File: config.mk
export PLATFORM = asap7
export DESIGN_NAME = ae_stack_push
export DESIGN_NICKNAME = d
export VERILOG_FILES = /design/src/rtl/estu_mmu_pkg.sv /design/src/rtl/ae_stack_ram.sv /design/src/rtl/ae_stack_push.sv
export SDC_FILE = /design/constraint.sdc
export NUM_CORES = 2
export LEC_CHECK = 0
export BUFFER_PORTS_ARGS = -buffer_cell BUFx2_ASAP7_75t_R
export CORE_MARGIN = 2.5
export CORE_UTILIZATION = 42
export CORNER = TC
export DETAILED_ROUTE_END_ITERATION = 8
export PLACE_DENSITY = 0.66
export SETUP_SLACK_MARGIN = 30.0
export SLEW_MARGIN = 10
export SYNTH_ARGS = -nofsm -noshare
export SYNTH_HDL_FRONTEND = slang
export SYNTH_HIERARCHICAL = 1
export SYNTH_MINIMUM_KEEP_SIZE = 0
export SYNTH_SLANG_ARGS = --single-unit
export TNS_END_PERCENT = 10
File: constraint.sdc
# times in ps, capacitances in fF
create_clock -name clk -period 570 [get_ports clk]
set_input_delay 28.5 -clock clk [delete_from_list [all_inputs] [get_ports clk]]
set_output_delay 28.5 -clock clk [all_outputs]
set_load 2 [all_outputs]
File: src/rtl/estu_mmu_pkg.sv
// Shared definitions for the MMU address-event stack: FSM encoding, sizing
// defaults and the address-width helper used by push and pop stages.
package estu_mmu_pkg;

  typedef enum logic [1:0] {
    ST_IDLE  = 2'd0,
    ST_FILL  = 2'd1,
    ST_DRAIN = 2'd2,
    ST_DONE  = 2'd3
  } stack_state_t;

  localparam int DEF_DATA_W = 16;
  localparam int DEF_DEPTH  = 256;

  // Ceiling log2; DEPTH is a power of two so this is the exact pointer width.
  function automatic int clogb2(input int value);
    int result;
    int v;
    result = 0;
    v = value - 1;
    while (v > 0) begin
      result++;
      v = v >> 1;
    end
    return result;
  endfunction

endpackage

File: src/rtl/ae_stack_ram.sv
// Simple dual-port stack storage: one write port and one synchronous read
// port with a registered, resettable output. Written to infer block RAM.
module ae_stack_ram
  import estu_mmu_pkg::*;
#(
  parameter int DATA_W = DEF_DATA_W,
  parameter int DEPTH  = DEF_DEPTH,
  parameter int ADDR_W = clogb2(DEF_DEPTH)
) (
  input  logic              clk,
  input  logic              rst,
  input  logic              wr_en,
  input  logic [ADDR_W-1:0] wr_addr,
  input  logic [DATA_W-1:0] wr_data,
  input  logic              rd_en,
  input  logic [ADDR_W-1:0] rd_addr,
  output logic [DATA_W-1:0] rd_data
);

  logic [DATA_W-1:0] mem [DEPTH];

  always_ff @(posedge clk) begin
    if (wr_en) begin
      mem[wr_addr] <= wr_data;
    end
  end

  // Output register holds its value whenever no read is requested.
  always_ff @(posedge clk) begin
    if (rst) begin
      rd_data <= '0;
    end else if (rd_en) begin
      rd_data <= mem[rd_addr];
    end
  end

endmodule

File: src/rtl/ae_stack_push.sv
// Push-side AE stack: fills a LIFO from the event source, kicks the pop
// controller with stream_out, serves its reads/pops and flags the drain.
module ae_stack_push
  import estu_mmu_pkg::*;
#(
  parameter int  DATA_W = DEF_DATA_W,
  parameter int  DEPTH  = DEF_DEPTH,
  localparam int ADDR_W = clogb2(DEPTH)
) (
  input  logic              clk,
  input  logic              rst,
  input  logic [DATA_W-1:0] push_data,
  input  logic              push_valid,
  output logic              push_ready,
  input  logic              fill_end,
  output logic              stream_out,
  input  logic              rd_en,
  input  logic              pop_en,
  output logic [DATA_W-1:0] pop_data,
  output logic              pop_done,
  output logic              last_op,
  output logic [ADDR_W:0]   level,
  output logic              underflow
);

  localparam logic [ADDR_W:0] SP_ONE  = (ADDR_W + 1)'(1);
  localparam logic [ADDR_W:0] SP_LAST = (ADDR_W + 1)'(DEPTH - 1);
  localparam logic [ADDR_W:0] SP_FULL = (ADDR_W + 1)'(DEPTH);

  stack_state_t      state;
  stack_state_t      next_state;
  logic [ADDR_W:0]   sp;
  logic [ADDR_W-1:0] wr_addr;
  logic [ADDR_W-1:0] rd_addr;
  logic              push_ok;
  logic              pop_ok;
  logic              rd_ok;
  logic              stream_next;
  logic              last_next;

  assign push_ok = push_ready && push_valid;
  assign pop_ok  = (state == ST_DRAIN) && pop_en && (sp != '0);
  assign rd_ok   = (state == ST_DRAIN) && rd_en && (sp != '0);
  assign wr_addr = ADDR_W'(sp);
  assign rd_addr = ADDR_W'(sp - SP_ONE);
  assign level   = sp;

  always_ff @(posedge clk) begin
    if (rst) begin
      state <= ST_IDLE;
    end else begin
      state <= next_state;
    end
  end

  // A push coinciding with fill_end is still stored; only the state moves on.
  always_comb begin
    next_state = state;
    case (state)
      ST_IDLE: begin
        if (fill_end) begin
          next_state = ST_DRAIN;
        end else if (push_ok) begin
          next_state = ST_FILL;
        end
      end
      ST_FILL: begin
        if (fill_end || (push_ok && (sp == SP_LAST))) begin
          next_state = ST_DRAIN;
        end
      end
      ST_DRAIN: begin
        if ((sp == '0) && !pop_en) begin
          next_state = ST_DONE;
        end
      end
      ST_DONE: begin
        next_state = ST_IDLE;
      end
      default: begin
        next_state = ST_IDLE;
      end
    endcase
  end

  // push_ready is held low while reset is asserted so nothing lands mid-reset.
  always_comb begin
    push_ready  = 1'b0;
    stream_next = 1'b0;
    last_next   = 1'b0;
    case (state)
      ST_IDLE: push_ready = !rst;
      ST_FILL: push_ready = !rst && (sp != SP_FULL);
      ST_DONE: last_next  = 1'b1;
      default: push_ready = 1'b0;
    endcase
    if (((state == ST_IDLE) || (state == ST_FILL)) && (next_state == ST_DRAIN)) begin
      stream_next = 1'b1;
    end
  end

  always_ff @(posedge clk) begin
    if (rst) begin
      sp         <= '0;
      stream_out <= 1'b0;
      pop_done   <= 1'b0;
      last_op    <= 1'b0;
      underflow  <= 1'b0;
    end else begin
      if (push_ok) begin
        sp <= sp + SP_ONE;
      end else if (pop_ok) begin
        sp <= sp - SP_ONE;
      end
      stream_out <= stream_next;
      pop_done   <= pop_ok;
      last_op    <= last_next;
      if (pop_en && (sp == '0)) begin
        underflow <= 1'b1;
      end
    end
  end

  ae_stack_ram #(
    .DATA_W(DATA_W),
    .DEPTH (DEPTH),
    .ADDR_W(ADDR_W)
  ) u_ram (
    .clk    (clk),
    .rst    (rst),
    .wr_en  (push_ok),
    .wr_addr(wr_addr),
    .wr_data(push_data),
    .rd_en  (rd_ok),
    .rd_addr(rd_addr),
    .rd_data(pop_data)
  );

endmodule

# After elaboration in Yosys (flattened, before gate mapping)
# Memory sizes are Yosys's and may differ from the RTL's. A register that Yosys moved wholly into a read port is not among the register bits.
# Index checks and enable logic that the tools add are counted.
# totals
memories,1
reg_bits,15
in_bits,22
elab_cells,45
out_inout_bits,30
ramBits,4096
# classes
eq_ne,6
reduce_logical,18
muxes,12
add_sub_neg,2
# mem_list
name,words,word_bits,read_ports,rd_ports_with_merged_regs,write_ports,line,rtl
u_ram.mem,256,16,1,1,1,ae_stack_ram.sv:20,logic [DATA_W-1:0] mem [DEPTH];
# ops
cell,count
$mux 9,2
$logic_and 1x1->1,10
$add 9x1->9 const B,1
$eq 9x8->1 const B,1
$logic_not 9->1,1
$ne 9x9->1 const B,1
$reduce_bool 9->1,1
$sub 9x1->9 const B,1
$mux 2,4
$pmux 2 s4,1
$eq 2x2->1 const B,3
$mux 1,4
$eq 2x1->1 const B,1
$logic_not 1->1,2
$logic_not 2->1,1
$logic_or 1x1->1,2
$pmux 1 s2,1
$reduce_bool 2->1,1

# Longest topological paths before layout
# depth
depth_word,11
ltp_mapped,15
ltp_nobuf,10

# Modules after synthesis
# The synthesis kept the hierarchy.
# by_module_without_submodules
mod,n_inst,seq_area_each_um2,cells_per_inst,area_each_um2
ae_stack_ram,1,1199.059,21066,2734.508
ae_stack_push,1,4.374,137,16.519

# Worst setup path after synthesis
# OpenSTA, ideal clock, no wires.
# synth_timing
path_type,register to register
startpoint,register sp[0] (netlist: level[0])
endpoint,register u_ram.rd_data[9] (read register of u_ram.mem)
n_path_buf,4
arrival_ps,456.2
period_less_slack_ps,477.7
path_stages_with_launch,15
setup_time_ps,21.5
required_time_ps,548.5
slack_ps,92.3
path_cell_list,DFFHQNx1 > BUFx3 > AND2x2 > XNOR2x2 > BUFx3 > INVx2 > BUFx3 > NAND2x1 > BUFx2 > OA33x2 > OA211x2 > OR3x1 > AO33x2 > OR4x1 > NAND3x1
# synth_via
elab_cells_between_ends,3
classes_between,add/sub: 1; reduce/logical: 2
# synth_lines
element,line,rtl
"start, declared",ae_stack_push.sv:32,logic [ADDR_W:0] sp;
"start signal, assigned",ae_stack_push.sv:111,sp <= sp + SP_ONE;
"start signal, assigned",ae_stack_push.sv:113,sp <= sp - SP_ONE;
$sub 9x1->9,-,
named net rd_addr[2],ae_stack_push.sv:34,logic [ADDR_W-1:0] rd_addr;
"end, declared",ae_stack_ram.sv:17,output logic [DATA_W-1:0] rd_data
# The timed path passes the listed nets, and every way through them passes these cells.
# A chain may end at the register's enable or synchronous reset.

# Worst setup path in the final report
# layout_timing
startpoint,register sp[0] (netlist: level[0])
endpoint,register u_ram.rd_data[4] (read register of u_ram.mem)
# layout_via
elab_chain_len,2
elab_cells_between_ends,3
classes_between,add/sub: 1; reduce/logical: 2
# layout_rtl
element
"parallel branches: the longest is 2 deep, another holds $sub 9x1->9"
# Parallel ways; which one is timed is not known.

==> flow_summary.yaml <==
clocking:
  cts_tree: "done"
  clockRootBuffer: "BUFx16f"
  cts_made_buffers: 210
  worstSkewPairLatency_ps: 143
  htree_levels: 4
  cts_num_sinks: 4127
  cts.path.max_buffers: 4
  path_clk_slew_ps: 16
pwr:
  ir_drop_uv: 4320
  pwr-share-seq_pct: 42.3
  clkPwrFrac_pct: 35.2
  p_sw_uw: 6040
  p_per_area_mw_per_mm2: 7490
  intPower_uw: 15300
  swShare_pct: 28.3
  power.leakage_uw: 2.78
  power_frac_comb_pct: 22.4
final_layout:
  drive_gt1_share_pct: 20.2
  syn_to_final_growth_pct: 3.39
  final_core_util_pct: 43.6
  final_cell_area_mm2: 0.00284
  fin_nets: 20211
  fin_cells: 21411
  diodes: 0
detailed_routing:
  dr_total_vias: 189762
  via_per_inst: 8.86
  dr.pass1.iters: 6
  drt-initial-drc-count: 4835
  wire_per_inst_um: 3.51
  ant_nets: 0
  drcViolationCount: 0
  wirelength_um: 75100
grt:
  grt_pass1_wl_um: 105000
  grt_max_degree: 147
  grtUsageTotal_pct: 11.6
  grt_pass1_vias: 157001
  gr-total-overflow: 0
placed_design:
  placed_cell_area_mm2: 0.00271
  post-place-ws_ps: 8.24
  port_buffers: 51
  gp_congestion: 0.611
  hpwlAfterDp_um: 45900
  dpl.cell_count: 20890
critical_path:
  crit_type: "reg2reg"
  worstSetupStartpoint: "level[0]"
  r2r_start: "level[0]"
  cp_max_fo: 92
  endpoint_kind: "register"
  worst_ep_arrival_time_ps: 717
  crit_required_ps: 692
  cp-start-kind: "register"
synth:
  synth.most_common_cell: "AO21x1"
  synth-seq-cells: 4127
  avgSynthCellArea_um2: 0.130
  synthTopCellsByArea: "DFFHQNx1, AO21x1, NOR2x1, BUFx2, OA211x2"
  syn-cell-area_mm2: 0.00275
  synth_cells: 21203
  yosysUniqueCellTypes: 47
  synth_top_area_share_pct: 43.7
  synth_top_area_cell: "DFFHQNx1"
  postSynth.asyncResetShare_pct: 0
  synth_fp_nets: 21225
  synthFlopType: "DFFHQNx1"
  synth_warnings: 33
  synth_common_cells: "AO21x1, NOR2x1, DFFHQNx1, BUFx2, OA211x2"
  seq_area_frac_synth_pct: 43.7
sta:
  worst_pin_slew_ps: 290
  rsz0062_at_grt: "yes"
  post-route-min-period_ps: 595
  setup_viol: 11
  slew_headroom_pct: 9.52
  clock_skew_ps: 15.1
  clock.fmax_ghz: 1.68
  drv_slew: 0
  fin_ws_ps: -25.0
  hold_viol: 0
  min_period_over_period_pct: 104
floorplan:
  io_pins: 52
  core_region_area_mm2: 0.00653
  num_rows: 299
  die_area_mm2: 0.00738
  initial_core_util_pct: 42.1
  die_height_um: 85.9
  die_w_um: 85.9
min_path:
  holdCritPathClass: "in2reg"
  min_from: "push_data[9]"
outcome:
  outcome: "complete, but fails checks"
  violations: "negative setup slack"
flow_run:
  maxCapViolCount: 0
-- state kept, by name, summed over array words and instances, names as in the netlist --
name           flops
level              9
last_op            1
stream_out         1
pop_done           1
state              2
underflow          1
u_ram/mem       4096
u_ram/rd_data     16
-- path summary, 6_finish.rpt --
kind                                          end  slack [ps]  depth (start not counted)
worst max-delay path             u_ram/rd_data[4]         -25                         11
worst min-delay path              u_ram/mem[3][9]          32                          6
worst max register to register   u_ram/rd_data[4]         -25                         11
worst min register to register  u_ram/mem[237][3]          71                          2
-- placed cells by master (no fill, tap or decap), types with 47 or more instances in the layout --
cell      instances
OR3x1            66
AND3x1          122
INVx1           758
NOR2x1         4170
NAND2x1        1141
BUFx3           418
BUFx2           174
OAI21x1         335
BUFx24          217
BUFx4f           47
AOI211x1        382
AO221x1         127
OR2x2           686
AO21x1         4736
DFFHQNx1       4126
BUFx6f          247
OA221x2          49
OA33x2          110
BUFx10           65
AND2x2          644
AO33x2          103
OR4x1           173
OA211x2        1161
-- repair_timing --
| item | 4_1_cts | 5_1_grt |
|---|---|---|
| endpoints found under the hold margin | 2067 | 0 |
| setup endpoints to repair | 16 | 54 |
| gates cloned | 0 | 2 |
| setup buffers | 13 | 4 |
| hold buffers | 115 | 0 |
| pin swaps | 11 | 6 |
-- metal layers --
metal / global-route usage, % / vias to the layer above / wire, µm
M7: 0.0563 / - / 42
M6: 0.0364 / 4 / 43
M5: 1.41 / 32 / 1420
M4: 4.14 / 848 / 10700
M3: 22.7 / 12886 / 34600
M2: 28.2 / 106674 / 28300
M1: - / 69318 / -
-- power groups by stage --
stage / Clock, µW / Sequential [µW] / Combinational, µW
6_report: 7510 / 9020 / 4780
5_1_grt: 7750 / 9010 / 4890
4_1_cts: 7510 / 9040 / 4690
3_5_place_dp: 0 / 9320 / 4620
3_3_place_gp: 0 / 9320 / 4620
2_1_floorplan: 0 / 9300 / 3430
-- kinds of logic after synthesis --
family	after synthesis	synth area share, %
flip-flops	4127	43.7
AND/OR/NAND/NOR	7045	22.6
buffers and inverters	2871	6.87
XOR/XNOR	10	0.0588
AO/OA/AOI/OAI	7150	26.8
-- area by class of cell --
cell class	instances	area [µm²]
clock buffer	347	114
clock inverter	38	4.46
fill	30013	3690
inverter	765	33.8
multi-input combinational	14205	1360
sequential	4127	1200
tap	1049	30.6
timing repair buffer	880	99.6
-- worst max-delay path, cell delays in order, from the launching register on --
cell	delay [ps]
DFFHQNx3	77
BUFx6f	29
BUFx10	29
BUFx12f	51
OR2x2	55
OA211x2	39
AOI211x1	25
OR4x1	32
AO32x1	45
OA211x2	35
OA21x2	27
AO211x2	26
-- metrics by stage --
step / total power (µW) / hold WS, ps / TNS (ps)
2_1_floorplan: 12700 / 25.7 / 0
3_3_place_gp: 13900 / 70.1 / 0
3_5_place_dp: 13900 / 70.1 / 0
4_1_cts: 21200 / 0.429 / 0
5_1_grt: 21600 / 17.6 / -10.9
6_report: 21300 / 31.5 / -98.0
Note: power is estimated with default switching activity, not from simulation.
